--- config.mk ---
export PLATFORM = ihp-sg13g2
export DESIGN_NAME = uart_frame_tx
export DESIGN_NICKNAME = d
export VERILOG_FILES = /design/src/rtl/uart_pkg.sv /design/src/rtl/uart_tx_byte.sv /design/src/rtl/uart_frame_tx.sv
export SDC_FILE = /design/constraint.sdc
export NUM_CORES = 1
export LEC_CHECK = 0
export BUFFER_PORTS_ARGS = -buffer_cell sg13g2_buf_2
export CAP_MARGIN = 20
export CORE_MARGIN = 30
export CORE_UTILIZATION = 25
export DETAILED_ROUTE_END_ITERATION = 8
export REMOVE_ABC_BUFFERS = 1
export SLEW_MARGIN = 30
export SYNTH_ARGS = -nofsm -noshare
export SYNTH_HDL_FRONTEND = slang
export SYNTH_SLANG_ARGS = --single-unit
--- constraint.sdc ---
create_clock -name clk -period 1.45 [get_ports clk]
set_input_delay 0.145 -clock clk [delete_from_list [all_inputs] [get_ports clk]]
set_output_delay 0.145 -clock clk [all_outputs]
set_load 0.01 [all_outputs]
--- src/rtl/uart_pkg.sv ---
// Shared constants and serializer state encoding for the panel's UART return link.
package uart_pkg;

  localparam int DEF_CLKS_PER_BIT = 20;
  localparam logic [7:0] DEF_SYNC_BYTE = 8'hF5;

  localparam int FRAME_BYTES = 16;
  localparam int HDR_BYTES = 2;

  typedef enum logic [1:0] {
    IDLE,
    START,
    DATA,
    STOP
  } ser_state_e;

endpackage

--- src/rtl/uart_tx_byte.sv ---
// 8N1 bit serializer: START, eight LSB-first DATA bits, STOP, each CLKS_PER_BIT cycles long.
module uart_tx_byte
  import uart_pkg::*;
#(
  parameter int CLKS_PER_BIT = DEF_CLKS_PER_BIT
) (
  input  logic       clk,
  input  logic       reset,
  input  logic [7:0] data,
  input  logic       load,
  output logic       tx_serial,
  output logic       byte_done,
  output logic       stop_next
);

  localparam int CW = (CLKS_PER_BIT > 1) ? $clog2(CLKS_PER_BIT) : 1;
  localparam logic [CW-1:0] CNT_LAST = CW'(CLKS_PER_BIT - 1);

  ser_state_e    state_q, state_d;
  logic [CW-1:0] cnt_q, cnt_d;
  logic [2:0]    bit_q, bit_d;
  logic [7:0]    shift_q, shift_d;
  logic          tx_q, tx_d;
  logic          cntLast;

  // Status pulses are kept out of the next-state block so the sequencer's
  // load, which depends on them, never forms a loop through this module.
  assign cntLast   = (cnt_q == CNT_LAST);
  assign byte_done = (state_q == STOP) && cntLast;
  assign stop_next = (state_q == DATA) && cntLast && (bit_q == 3'd7);
  assign tx_serial = tx_q;

  always_ff @(posedge clk or posedge reset) begin
    if (reset) begin
      state_q <= IDLE;
      cnt_q   <= '0;
      bit_q   <= '0;
      shift_q <= '0;
      tx_q    <= 1'b1;
    end else begin
      state_q <= state_d;
      cnt_q   <= cnt_d;
      bit_q   <= bit_d;
      shift_q <= shift_d;
      tx_q    <= tx_d;
    end
  end

  always_comb begin
    state_d = state_q;
    cnt_d   = cnt_q;
    bit_d   = bit_q;
    shift_d = shift_q;
    unique case (state_q)
      IDLE: begin
        if (load) begin
          state_d = START;
          cnt_d   = '0;
          shift_d = data;
        end
      end
      START: begin
        if (cntLast) begin
          state_d = DATA;
          cnt_d   = '0;
          bit_d   = '0;
        end else begin
          cnt_d = cnt_q + 1'b1;
        end
      end
      DATA: begin
        if (cntLast) begin
          cnt_d = '0;
          if (bit_q == 3'd7) begin
            state_d = STOP;
          end else begin
            bit_d   = bit_q + 3'd1;
            shift_d = {1'b0, shift_q[7:1]};
          end
        end else begin
          cnt_d = cnt_q + 1'b1;
        end
      end
      STOP: begin
        if (cntLast) begin
          cnt_d = '0;
          if (load) begin
            state_d = START;
            shift_d = data;
          end else begin
            state_d = IDLE;
          end
        end else begin
          cnt_d = cnt_q + 1'b1;
        end
      end
      default: state_d = IDLE;
    endcase

    // The line is registered from the next state so it changes exactly on the bit edge.
    unique case (state_d)
      START:   tx_d = 1'b0;
      DATA:    tx_d = shift_d[0];
      default: tx_d = 1'b1;
    endcase
  end

endmodule

--- src/rtl/uart_frame_tx.sv ---
// Packet sequencer streaming sync, colour and 16 live frame columns over UART.
// Define UART_FRAME_TX_CHECKSUM_EN to append an XOR checksum byte.
module uart_frame_tx
  import uart_pkg::*;
#(
  parameter int         CLKS_PER_BIT = DEF_CLKS_PER_BIT,
  parameter logic [7:0] SYNC_BYTE    = DEF_SYNC_BYTE
) (
  input  logic       clk,
  input  logic       reset,
  input  logic       start,
  input  logic [2:0] rgb,
  output logic [3:0] fb_addr,
  input  logic [7:0] fb_data,
  output logic       tx_serial,
  output logic       busy,
  output logic       done
);

`ifdef UART_FRAME_TX_CHECKSUM_EN
  localparam int LAST_IDX = HDR_BYTES + FRAME_BYTES;
`else
  localparam int LAST_IDX = HDR_BYTES + FRAME_BYTES - 1;
`endif

  logic       busy_q, busy_d;
  logic       done_q, done_d;
  logic [4:0] byteIdx_q, byteIdx_d;
  logic [2:0] rgb_q, rgb_d;
  logic [3:0] fbAddr_q, fbAddr_d;
`ifdef UART_FRAME_TX_CHECKSUM_EN
  logic [7:0] chk_q, chk_d;
`endif

  logic       accept;
  logic       load;
  logic [7:0] loadData;
  logic [7:0] nextData;
  logic [4:0] nextIdx;
  logic       byteDone;
  logic       stopNext;
  logic       lastByte;
  logic       frameNext;

  assign fb_addr = fbAddr_q;
  assign busy    = busy_q;
  assign done    = done_q;

  // A start landing on the done cycle is dropped so back-to-back requests need a fresh pulse.
  assign accept    = start && !busy_q && !done_q;
  assign nextIdx   = byteIdx_q + 5'd1;
  assign lastByte  = (byteIdx_q == 5'(LAST_IDX));
  assign frameNext = (byteIdx_q >= 5'(HDR_BYTES - 1)) &&
                     (byteIdx_q <= 5'(HDR_BYTES + FRAME_BYTES - 2));

  uart_tx_byte #(
    .CLKS_PER_BIT(CLKS_PER_BIT)
  ) u_ser (
    .clk      (clk),
    .reset    (reset),
    .data     (loadData),
    .load     (load),
    .tx_serial(tx_serial),
    .byte_done(byteDone),
    .stop_next(stopNext)
  );

  always_ff @(posedge clk or posedge reset) begin
    if (reset) begin
      busy_q    <= 1'b0;
      done_q    <= 1'b0;
      byteIdx_q <= '0;
      rgb_q     <= '0;
      fbAddr_q  <= '0;
`ifdef UART_FRAME_TX_CHECKSUM_EN
      chk_q     <= '0;
`endif
    end else begin
      busy_q    <= busy_d;
      done_q    <= done_d;
      byteIdx_q <= byteIdx_d;
      rgb_q     <= rgb_d;
      fbAddr_q  <= fbAddr_d;
`ifdef UART_FRAME_TX_CHECKSUM_EN
      chk_q     <= chk_d;
`endif
    end
  end

  always_comb begin
    nextData = fb_data;
    if (nextIdx == 5'd1) begin
      nextData = {5'b0, rgb_q};
    end
`ifdef UART_FRAME_TX_CHECKSUM_EN
    else if (nextIdx == 5'(LAST_IDX)) begin
      nextData = chk_q;
    end
`endif
  end

  // Frame columns are read live: fb_addr moves when the previous byte enters
  // STOP and fb_data is taken on that STOP's last cycle.
  always_comb begin
    busy_d    = busy_q;
    done_d    = 1'b0;
    byteIdx_d = byteIdx_q;
    rgb_d     = rgb_q;
    fbAddr_d  = fbAddr_q;
    load      = 1'b0;
    loadData  = nextData;
`ifdef UART_FRAME_TX_CHECKSUM_EN
    chk_d     = chk_q;
`endif
    if (accept) begin
      busy_d    = 1'b1;
      byteIdx_d = '0;
      rgb_d     = rgb;
      load      = 1'b1;
      loadData  = SYNC_BYTE;
`ifdef UART_FRAME_TX_CHECKSUM_EN
      chk_d     = SYNC_BYTE;
`endif
    end else if (busy_q && byteDone) begin
      if (lastByte) begin
        busy_d = 1'b0;
        done_d = 1'b1;
      end else begin
        byteIdx_d = nextIdx;
        load      = 1'b1;
`ifdef UART_FRAME_TX_CHECKSUM_EN
        chk_d     = chk_q ^ nextData;
`endif
      end
    end
    if (busy_q && stopNext && frameNext) begin
      fbAddr_d = 4'(byteIdx_q - 5'd1);
    end
  end

endmodule
Word level (Yosys, flattened, before mapping)
Index checks and enable logic that the tools add are counted.
{"block": "op_classes", "bitwise_logic": 0, "div": 0, "n_eq_ne": 15, "n_reduce_logical": 21, "n_lt_le_gt_ge": 2, "mul": 0, "n_addsub": 4, "shifts": 0, "mux": 34}
{"cell": "$mux 8", "count": 6}
{"cell": "$mux 5", "count": 5}
{"cell": "$pmux 8 s3", "count": 1}
{"cell": "$add 5x1->5 const B", "count": 2}
{"cell": "$eq 5x5->1 const B", "count": 2}
{"cell": "$mux 1", "count": 10}
{"cell": "$mux 2", "count": 5}
{"cell": "$pmux 5 s2", "count": 1}
{"cell": "$logic_and 1x1->1", "count": 9}
{"cell": "$mux 3", "count": 3}
{"cell": "$pmux 2 s4", "count": 1}
{"cell": "$reduce_and 4->1", "count": 2}
{"cell": "$eq 2x2->1 const B", "count": 3}
{"cell": "$ne 2x1->1 const B", "count": 3}
{"cell": "$ne 2x2->1 const B", "count": 3}
{"cell": "$pmux 3 s2", "count": 1}
{"cell": "$reduce_bool 2->1", "count": 3}
{"cell": "$eq 5x1->1 const B", "count": 1}
{"cell": "$ge 5x1->1 const B", "count": 1}
{"cell": "$le 5x5->1 const B", "count": 1}
{"cell": "$eq 2x1->1 const B", "count": 2}
{"cell": "$reduce_and 2->1", "count": 2}
{"cell": "$sub 4x1->4 const B", "count": 1}
{"cell": "$add 3x1->3 const B", "count": 1}
{"cell": "other kinds (6)", "count": 7}
{"block": "word_totals", "latchBits": 0, "mem_bits_ro": 0, "inputBits": 14, "ramBits": 0, "regBits": 33, "word_cells": 87, "memories": 0}

Depth between registers and ports, before layout
Gate-level depths: netlist of run 1.
{"block": "logic_depth", "ltp_word": 10, "ltp_mapped": 9}

Modules after synthesis
A second synthesis of run 1 with hierarchy kept.
{"block": "unflattened", "cells_unflattened": 216, "hier_area_um2": 3459.8}
{"module": "uart_tx_byte", "seq_area_each_um2": 930.8, "area_each_um2": 1997.4, "cells_each": 133, "n_inst": 1}
{"module": "uart_frame_tx", "seq_area_each_um2": 685.8, "area_each_um2": 1462.4, "cells_each": 83, "n_inst": 1}

Least setup slack after synthesis of run 1
OpenSTA, ideal clock, no wires.
{"block": "synth_timing", "path_kind": "flip-flop to flip-flop", "from": "register u_ser.state_q[0]", "to": "register u_ser.tx_q, in the netlist u_ser.tx_serial", "arrival_time_ns": 1.085, "setup_slack_ns": 0.247, "path_buffers": 1, "synth_period_minus_slack_ns": 1.203, "setup_time_ns": 0.117, "path_stages_with_launch": 8, "path_cell_list": "dfrbpq_1 buf_8 nand4_1 nor4_2 nand2_2 or2_1 a221oi_1 a21o_1"}
{"block": "synth_via", "elab_chain_len": 10, "word_cells_on_any_way": 21, "cone_classes": "5 x eq/ne; 13 x mux; 3 x reduce/logical"}
{"element": "start: declaration", "line": "uart_tx_byte.sv:19", "source": "ser_state_e state_q, state_d;"}
{"element": "start signal: assignment", "line": "uart_tx_byte.sv:41", "source": "state_q <= state_d;"}
{"element": "$eq 2x2->1", "line": "uart_tx_byte.sv:29, uart_tx_byte.sv:54"}
{"element": "$logic_and 1x1->1", "line": "uart_tx_byte.sv:29", "source": "assign byte_done = (state_q == STOP) && cntLast;"}
{"element": "$logic_and 1x1->1", "line": "uart_frame_tx.sv:124", "source": "end else if (busy_q && byteDone) begin"}
{"element": "$mux 1", "line": "uart_frame_tx.sv:124"}
{"element": "$mux 1", "line": "uart_frame_tx.sv:115", "source": "if (accept) begin"}
{"element": "$mux 1", "line": "uart_tx_byte.sv:87", "source": "if (load) begin"}
{"element": "$mux 2", "line": "uart_tx_byte.sv:85", "source": "if (cntLast) begin"}
{"element": "$pmux 2 s4", "line": "uart_tx_byte.sv:54", "source": "unique case (state_q)"}
{"element": "$eq 2x2->1 or $eq 2x1->1 (tied branches)", "line": "uart_tx_byte.sv:101", "source": "unique case (state_d)"}
{"element": "$pmux 1 s2 *", "line": "uart_tx_byte.sv:101"}
{"element": "end signal: assignment", "line": "uart_tx_byte.sv:45", "source": "tx_q <= tx_d;"}
{"element": "end: declaration", "line": "uart_tx_byte.sv:23", "source": "logic tx_q, tx_d;"}
Mark *: on every way between the ends. The rest lies on a longest branch, timed or not. The select of a mux whose other input is x is not followed.
A chain may end at the register's enable or synchronous reset.

Worst setup path after layout of run 1
Same ends and word-level chain as after synthesis.

==> results.py, run 1 <==
metrics = {
    "routing": {
        "drt-total-wl_mm": 6.16,
        "route.detailed.drc": 0,
        "vias": 1527,
        "drtPass1Iterations": 4,
        "wl_metal3_mm": 3.04,
        "drt-initial-drc-count": 39,
        "wl_metal2_mm": 3.00,
        "ant_nets": 0,
        "routed.top_layer": "Metal4",
        "dr_wl_metal4_microns": 112,
        "wl_per_cell_microns": 23.9,
        "routed_via_density": 5.94,
    },
    "clocking": {
        "clock-root-buffer": "buf_4",
        "ctsHoldBuffers": 0,
        "cts_resized": 0,
        "cts_setup_buffers": 0,
        "numCtsBuffers": 9,
        "cts_tree": "built",
        "cts_max_path_buffers": 2,
        "htree_levels": 3,
        "cts_sinks": 33,
        "clk_pin_slew_worst_paths_ps": 40,
        "clk_latency_ps": 230,
    },
    "power": {
        "total_power_mw": 1.88,
        "leakage_nw": 596,
        "worst_ir_drop_vdd_mv": 3.81,
        "power_density_mw_per_mm2": 495,
    },
    "worst_hold_path": {
        "hold_path_class": "input port to register",
        "whs_endpoint": "rgb_q[0]",
        "holdPathStages": 2,
        "worstHoldStart": "rgb[0]",
    },
    "die": {
        "row_count": 30,
        "ioPinCount": 21,
        "die_y_microns": 176,
        "dieWidth_microns": 176,
        "start_util_pct": 25.8,
        "dieArea_sq_mm": 0.0311,
        "taps": 0,
        "core_area_sq_mm": 0.0131,
    },
    "place": {
        "dp.cells": 241,
        "place_congestion": 0.496,
        "portBuffers": 20,
        "place_hpwl_mm": 4.94,
    },
    "cells_and_area": {
        "final_core_util_pct": 28.9,
        "finalNetCount": 266,
        "area_growth_pct": 12.1,
        "diodes": 0,
        "drive_gt1_share_pct": 15.2,
        "fin_cells": 257,
    },
    "sta": {
        "tns_ps": 0,
        "finalHoldViolCount": 0,
        "fin_crit_sh_pct": 92.8,
        "worstMarginPinSlew_ps": 262,
        "fin_skew_ps": 4.38,
        "rsz0062_at_grt": "no",
        "fmax_mhz": 743,
        "finalCriticalPeriod_ps": 1350,
        "relSlewSlack_pct": 89.5,
        "setup_violations": 0,
        "slew_violations": 0,
        "drv_fanout": 0,
    },
    "synthesis": {
        "synth_common_cells": "dfrbpq_1, nand2_1, o21ai_1",
        "synth_cell_type_count": 32,
        "yosysTopAreaCellShare_pct": 47.8,
        "synth_seq_area_share_pct": 47.8,
        "syn_avg_cell_area_sq_um": 16.3,
        "synthCells": 207,
        "synth_flop_cell": "dfrbpq_1",
        "synth.area.top_cells": "dfrbpq_1, o21ai_1, nand2_1, a21o_1, mux2_1",
        "yosysWarnings": 1,
        "netlist_area_sq_mm": 0.00338,
        "ys_ff_latch": 33,
        "synth_area_leader_cell": "dfrbpq_1",
        "yosysMostFrequentCell": "dfrbpq_1",
    },
    "global_route": {
        "grt_pass1_vias": 1563,
        "grt_pass1_wl_mm": 9.62,
        "track_usage_pct": 2.88,
        "grt_overflow": 0,
        "antenna_found_initial": 0,
        "grt_start_max_net_pins": 9,
    },
    "worst_setup_path": {
        "worstReg2RegEnd": "u_ser.tx_serial",
        "r2r_start": "u_ser.state_q[0]",
        "ff2ff_path_depth": 7,
        "critPathArrivalTime_ps": 1460,
        "crit_path_end_kind": "register",
        "crit_type": "register to register",
        "cp.required_ps": 1560,
        "crit_path_start_kind": "register",
        "r2r_setup_slack_ps": 100,
        "cp_max_fo": 7,
    },
    "flow_run": {
        "cap_violations": 0,
    },
    "status": {
        "status": "completed",
    },
}
[per-stage QoR]
stage	cell area [sq um]	hold WS [ps]	setup slack (ps)
floorplan	3250	263	111
global placement	3620	278	132
detailed placement	3620	276	124
CTS	3790	90.7	114
global route	3790	72.2	29.8
finish	3790	104	105
[how the worst max path moves through the flow]
| stage | slack [ps] | start | end | cells past startpoint |
|---|---|---|---|---|
| 2_1_floorplan | 110 | busy | u_ser.shift_q[3] | 5 |
| 5_1_grt | 30 | busy | u_ser.tx_serial | 6 |
| 6_report | 100 | u_ser.state_q[0] | u_ser.tx_serial | 7 |
| 3_3_place_gp | 130 | u_ser.state_q[0] | u_ser.shift_q[3] | 7 |
| 4_1_cts | 110 | busy | u_ser.tx_serial | 6 |
| 3_5_place_dp | 120 | u_ser.state_q[0] | u_ser.shift_q[3] | 7 |
[where the power goes]
group          switching [mW]  total, mW  internal [mW]
Sequential             0.0238       1.27           1.25
Combinational          0.0662      0.142         0.0755
Clock                   0.220      0.461          0.241
Total                   0.310       1.88           1.57
[worst max-delay path, cell delays in order, from the launching register on]
cell and delay (ps):
dfrbpq_1 200, buf_1 150, nand3_1 120, nor4_2 220
a21oi_2 200, nor2b_2 150, nor2_1 80, a21o_1 120
[layout by cell type, fill, tap and decap left out, drive strengths merged]
cell type and instances:
nand3 12, or2 2, a21oi 12, a22oi 7
nor4 5, nand2b 6, nand4 2, xor2 4
nor2b 5, buf 54, a221oi 2, mux2 7
inv 22, dfrbpq 33, and4 2, and3 3
or3 1, a21o 12, nor2 11, nand2 24
o21ai 21, xnor2 3, and2 3, nor3 4
[routing by layer]
layer,GRT usage (%),vias to the layer above
Metal1,-,837
Metal2,6.45,675
Metal3,5.19,15
Metal4,0,0
Metal5,0,-
[cell type report]
| class | instances | area (sq um) |
|---|---|---|
| Clock buffer | 9 | 131 |
| Clock inverter | 7 | 38.1 |
| Fill cell | 891 | 9330 |
| Inverter | 15 | 81.6 |
| Multi-Input combinational cell | 148 | 1550 |
| Sequential cell | 33 | 1620 |
| Timing Repair Buffer | 45 | 370 |
[cell families after synthesis]
kind of cell | share of synthesized area (%)
buffers and inverters | 6.28
flip-flops | 47.8
multiplexers | 3.76
AO/OA/AOI/OAI | 16.6
XOR/XNOR | 3.01
AND/OR/NAND/NOR | 22.5
[registers in the layout (all words and copies together), names as in the netlist]
register and count:
u_ser.shift_q 8, u_ser.state_q 2, u_ser.bit_q 3, u_ser.tx_serial 1
done 1, rgb_q 3, fb_addr 4, busy 1
byteIdx_q 5, u_ser.cnt_q 5
No activity file was read; power rests on OpenSTA's default activity.
==> inputs of run 2 (changes only) <==
--- a/config.mk
+++ b/config.mk
@@ -9,6 +9,7 @@
 export CAP_MARGIN = 20
 export CORE_MARGIN = 30
 export CORE_UTILIZATION = 25
+export CTS_BUF_LIST = sg13g2_buf_2
 export DETAILED_ROUTE_END_ITERATION = 8
 export REMOVE_ABC_BUFFERS = 1
 export SLEW_MARGIN = 30
==> results.py, run 2 (same netlist as run 1, synthesis figures left out) <==
metrics = {
    "worst_setup_path": {
        "crit_path_end_kind": "register",
        "ff2ff_path_depth": 7,
        "r2r_setup_slack_ps": 110,
        "cp_top_family": "simple AND/OR/NAND/NOR gates",
        "r2r_start": "u_ser.state_q[0]",
        "worstReg2RegEnd": "u_ser.tx_serial",
        "cp_max_fo": 7,
        "path_cells": "buf_1 > nand3_1 > nor4_2 > a21oi_2 > nor2b_2 > nor2_1 > a21o_1",
        "max_stage_delay_ps": 210,
        "path_depth": 7,
        "crit_type": "register to register",
        "crit_path_start_kind": "register",
        "endpoint": "u_ser.tx_serial",
        "crit_buf_inv": 1,
        "cp.required_ps": 1580,
        "timing.critical_path.from": "u_ser.state_q[0]",
        "crit_slowest_cell": "nor4_2",
        "critPathArrivalTime_ps": 1470,
    },
    "cells_and_area": {
        "final_cell_mix": "dfrbpq_1, buf_2, buf_1, inv_1, nand2_1",
        "fill_cells": 897,
        "regMostFlops": "u_ser.shift_q",
        "diodes": 0,
        "drive_gt1_share_pct": 15.2,
        "finalNetCount": 266,
        "top_regs": "u_ser.shift_q: 8 flops, byteIdx_q: 5 flops, u_ser.cnt_q: 5 flops",
        "final_core_util_pct": 28.5,
        "final_common_cell": "dfrbpq_1",
        "largest_reg_flops": 8,
        "area_growth_pct": 10.6,
    },
    "power": {
        "total_power_mw": 1.75,
        "leakage_nw": 597,
        "power_density_mw_per_mm2": 469,
        "worst_ir_drop_vdd_mv": 4.79,
    },
    "global_route": {
        "antenna_found_initial": 0,
        "grt_start_max_net_pins": 9,
        "grt_util_metal4_pct": 0,
        "grt_overflow": 0,
        "grt_use_metal2_pct": 6.30,
        "track_usage_pct": 2.82,
        "grt_busiest_layer": "Metal2",
        "grt_pass1_vias": 1562,
        "use_metal3_pct": 5.09,
        "grt_pass1_wl_mm": 9.55,
    },
    "flow_run": {
        "cap_violations": 0,
    },
    "die": {
        "taps": 0,
        "core_area_sq_mm": 0.0131,
        "die_y_microns": 176,
        "ioPinCount": 21,
        "dieArea_sq_mm": 0.0311,
        "start_util_pct": 25.8,
        "dieWidth_microns": 176,
        "row_count": 30,
    },
    "clocking": {
        "cts_tree": "built",
        "clk_pin_slew_worst_paths_ps": 60,
        "cts_setup_buffers": 0,
        "clk_latency_ps": 250,
        "cts_sinks": 33,
        "numCtsBuffers": 9,
        "cts_max_path_buffers": 2,
        "htree_levels": 3,
        "cts_resized": 0,
        "clock-root-buffer": "buf_2",
        "ctsHoldBuffers": 0,
    },
    "place": {
        "portBuffers": 20,
        "pre_cts_ws_ps": 124,
        "place_congestion": 0.496,
        "place_hpwl_mm": 4.94,
    },
    "worst_hold_path": {
        "hold_path_class": "input port to register",
    },
    "sta": {
        "fmax_mhz": 745,
        "relSlewSlack_pct": 89.6,
        "drv_fanout": 0,
        "worst_slack_ps": 107,
        "fin_skew_ps": 11.1,
        "finalCriticalPeriod_ps": 1340,
        "rsz0062_at_grt": "no",
        "fin_crit_sh_pct": 92.6,
        "finalHoldViolCount": 0,
        "slew_violations": 0,
        "setup_violations": 0,
        "timing.hold.ws_ps": 85.2,
        "tns_ps": 0,
        "worstMarginPinSlew_ps": 260,
    },
    "routing": {
        "drt-total-wl_mm": 6.17,
        "wl_per_cell_microns": 24.0,
        "drt-initial-drc-count": 37,
        "drtPass1Iterations": 4,
        "vias": 1536,
        "ant_nets": 0,
        "route.detailed.drc": 0,
        "routed_via_density": 5.98,
    },
    "status": {
        "status": "completed",
    },
}
run 2: cell types whose count changed in the layout (fill, tap and decap cells not counted):
cell   previous run  this run
buf_2            20        29
buf_4            10         1
run 2: power breakdown:
part           switching, mW  internal, mW
combinational         0.0666        0.0755
sequential            0.0237          1.24
clock                  0.208         0.136
run 2: layout make-up:
cell class	instances	area (sq um)	area share, %
sequential	33	1620	43.2
clock inverter	7	38.1	1.02
inverter	15	81.6	2.18
timing repair buffer	45	370	9.90
clock buffer	9	81.6	2.18
multi-input combinational	148	1550	41.5
run 2: how the worst min path moves through the flow:
stage | cells past startpoint | startpoint | slack (ps) | to
after detailed placement | 2 | fb_addr[1] | 280 | fb_addr[1]
after floorplan | 2 | u_ser.shift_q[4] | 260 | u_ser.shift_q[4]
after global routing | 2 | rgb[1] | 50 | rgb_q[1]
final | 3 | fb_data[3] | 90 | u_ser.shift_q[3]
after CTS | 2 | rgb[0] | 70 | rgb_q[0]
after global placement | 2 | u_ser.shift_q[4] | 280 | u_ser.shift_q[4]
run 2: worst reg2reg max path: stages (launching register included):
cell	delay, ps
dfrbpq_1	200
buf_1	150
nand3_1	120
nor4_2	210
a21oi_2	200
nor2b_2	150
nor2_1	80
a21o_1	120
run 2: through the flow:
stage | instance area (sq um) | cells
2_1_floorplan | 3250 | 196
3_3_place_gp | 3620 | 241
3_5_place_dp | 3620 | 241
4_1_cts | 3740 | 257
5_1_grt | 3740 | 257
6_report | 3740 | 257
run 2: layer usage:
layer	share of wire, %	routed length [microns]
Metal2	49	3010
Metal5	0	0
Metal3	49	3050
Metal4	1.8	112
==> inputs of run 3 (changes only) <==
--- a/config.mk
+++ b/config.mk
@@ -7,11 +7,13 @@
 export LEC_CHECK = 0
 export BUFFER_PORTS_ARGS = -buffer_cell sg13g2_buf_2
 export CAP_MARGIN = 20
+export CORE_ASPECT_RATIO = 1.1
 export CORE_MARGIN = 30
 export CORE_UTILIZATION = 25
 export CTS_BUF_LIST = sg13g2_buf_2
 export DETAILED_ROUTE_END_ITERATION = 8
 export REMOVE_ABC_BUFFERS = 1
+export SETUP_SLACK_MARGIN = 0.15
 export SLEW_MARGIN = 30
 export SYNTH_ARGS = -nofsm -noshare
 export SYNTH_HDL_FRONTEND = slang
==> results.py, run 3 (same netlist as run 1, synthesis figures left out) <==
metrics = {
    "global_route": {
        "grt_start_max_net_pins": 9,
        "grt_pass1_wl_mm": 10.1,
        "antenna_found_initial": 0,
        "grt_overflow": 0,
        "grt_pass1_vias": 1592,
        "track_usage_pct": 2.92,
    },
    "flow_run": {
        "cap_violations": 0,
    },
    "clocking": {
        "ctsHoldBuffers": 0,
        "htree_levels": 3,
        "cts_max_path_buffers": 2,
        "cts_tree": "built",
        "clk_pin_slew_worst_paths_ps": 60,
        "clock-root-buffer": "buf_2",
        "cts_sinks": 33,
        "clk_latency_ps": 260,
        "numCtsBuffers": 9,
    },
    "place": {
        "place_congestion": 0.468,
        "dp.cells": 241,
        "portBuffers": 20,
        "pre_cts_ws_ps": 169,
        "dpl_cell_area_sq_mm": 0.00361,
        "place_hpwl_mm": 4.95,
    },
    "cells_and_area": {
        "fin_cells": 270,
        "finalNetCount": 279,
        "top_regs": "u_ser.shift_q: 8 flops, byteIdx_q: 5 flops, u_ser.cnt_q: 5 flops",
        "fin_area_sq_mm": 0.00386,
        "drive_gt1_share_pct": 18.1,
        "largest_reg_flops": 8,
        "diodes": 0,
        "final_common_cell": "buf_1",
        "final_cell_mix": "buf_1, buf_2, dfrbpq_1, inv_1, nand2_1",
        "area_growth_pct": 14.1,
        "regMostFlops": "u_ser.shift_q",
    },
    "sta": {
        "worstMarginPinSlew_ps": 228,
        "finalCriticalPeriod_ps": 1250,
        "fin_skew_ps": 9.96,
        "fmax_mhz": 800,
        "worst_slack_ps": 200,
        "drv_fanout": 0,
        "finalHoldViolCount": 0,
        "rsz0062_at_grt": "yes",
        "setup_violations": 0,
        "tns_ps": 0,
        "slew_violations": 0,
        "fin_crit_sh_pct": 86.2,
        "relSlewSlack_pct": 90.9,
    },
    "status": {
        "status": "completed",
    },
    "die": {
        "taps": 0,
        "dieWidth_microns": 171,
        "start_util_pct": 25.3,
        "dieArea_sq_mm": 0.0311,
        "ioPinCount": 21,
        "core_area_sq_mm": 0.0134,
        "die_y_microns": 182,
        "row_count": 32,
    },
    "worst_setup_path": {
        "critPathArrivalTime_ps": 1390,
        "crit_type": "register to register",
        "crit_path_start_kind": "register",
        "cp.required_ps": 1590,
        "crit_path_end_kind": "register",
        "cp_max_fo": 5,
    },
    "routing": {
        "vias": 1646,
        "wl_per_cell_microns": 23.9,
        "drt-total-wl_mm": 6.46,
        "route.detailed.drc": 0,
        "routed_via_density": 6.10,
        "drtPass1Iterations": 4,
        "drt-initial-drc-count": 69,
        "ant_nets": 0,
    },
    "power": {
        "worst_ir_drop_vdd_mv": 2.55,
        "total_power_mw": 1.76,
        "leakage_nw": 601,
        "power_density_mw_per_mm2": 457,
    },
    "worst_hold_path": {
        "hold_path_class": "input port to register",
    },
}
-- run 3: changes by cell type in the layout (fill, tap and decap cells not counted) --
cell      before  now
buf_1         24   34
dfrbpq_1      33   28
dfrbpq_2       0    5
buf_2         29   32
and2_1         3    2
and2_2         0    1
nor3_1         4    3
nor3_2         0    1
-- run 3: final cells by class --
cell class | count | area, sq um
Multi-Input combinational cell | 148 | 1560
Timing Repair Buffer | 58 | 470
Clock buffer | 9 | 81.6
Inverter | 15 | 81.6
Sequential cell | 33 | 1630
Clock inverter | 7 | 38.1
Fill cell | 934 | 9500
-- run 3: what timing repair did --
item | CTS | global route
setup buffers | 0 | 13
pin swaps | 1 | 6
endpoints found under the setup margin | 1 | 16
resized for setup | 0 | 9
-- run 3: power by group --
group	switching, mW	internal [mW]
logic	0.0610	0.0768
registers	0.0240	1.25
clock network	0.216	0.136
-- run 3: layer usage --
metal | wire length [microns] | vias to the layer above | share of wire [%] | track usage [%]
Metal5 | 0 | - | 0 | 0
Metal4 | 339 | 0 | 5.2 | 0
Metal3 | 2460 | 39 | 38 | 3.84
Metal2 | 3660 | 747 | 57 | 8.29
Metal1 | - | 860 | - | -
-- run 3: worst paths after layout --
path                             startpoint                to  slack [ps]  cells after the start
min in group asynchronous             reset    u_ser.bit_q[1]         210                      2
max in group asynchronous             reset        fb_addr[2]         840                      4
max                        u_ser.state_q[0]  u_ser.shift_q[5]         200                      8
max reg2reg                u_ser.state_q[0]  u_ser.shift_q[5]         200                      8
min reg2reg                u_ser.shift_q[7]  u_ser.shift_q[6]         290                      2
min                                  rgb[0]          rgb_q[0]          80                      2
-- run 3: metrics by stage --
step	utilization (%)	hold WS [ps]
2_1_floorplan	-	263
3_3_place_gp	27.1	276
3_5_place_dp	27.1	279
4_1_cts	28.0	73.9
5_1_grt	28.9	45.7
6_report	28.9	81.0
-- run 3: critical path: stages (launching register included) --
cell	delay [ps]
dfrbpq_1	220
nand4_1	140
nor4_2	200
nand2_2	120
buf_1	90
buf_1	70
a21o_1	110
a21oi_1	90
a22oi_1	80
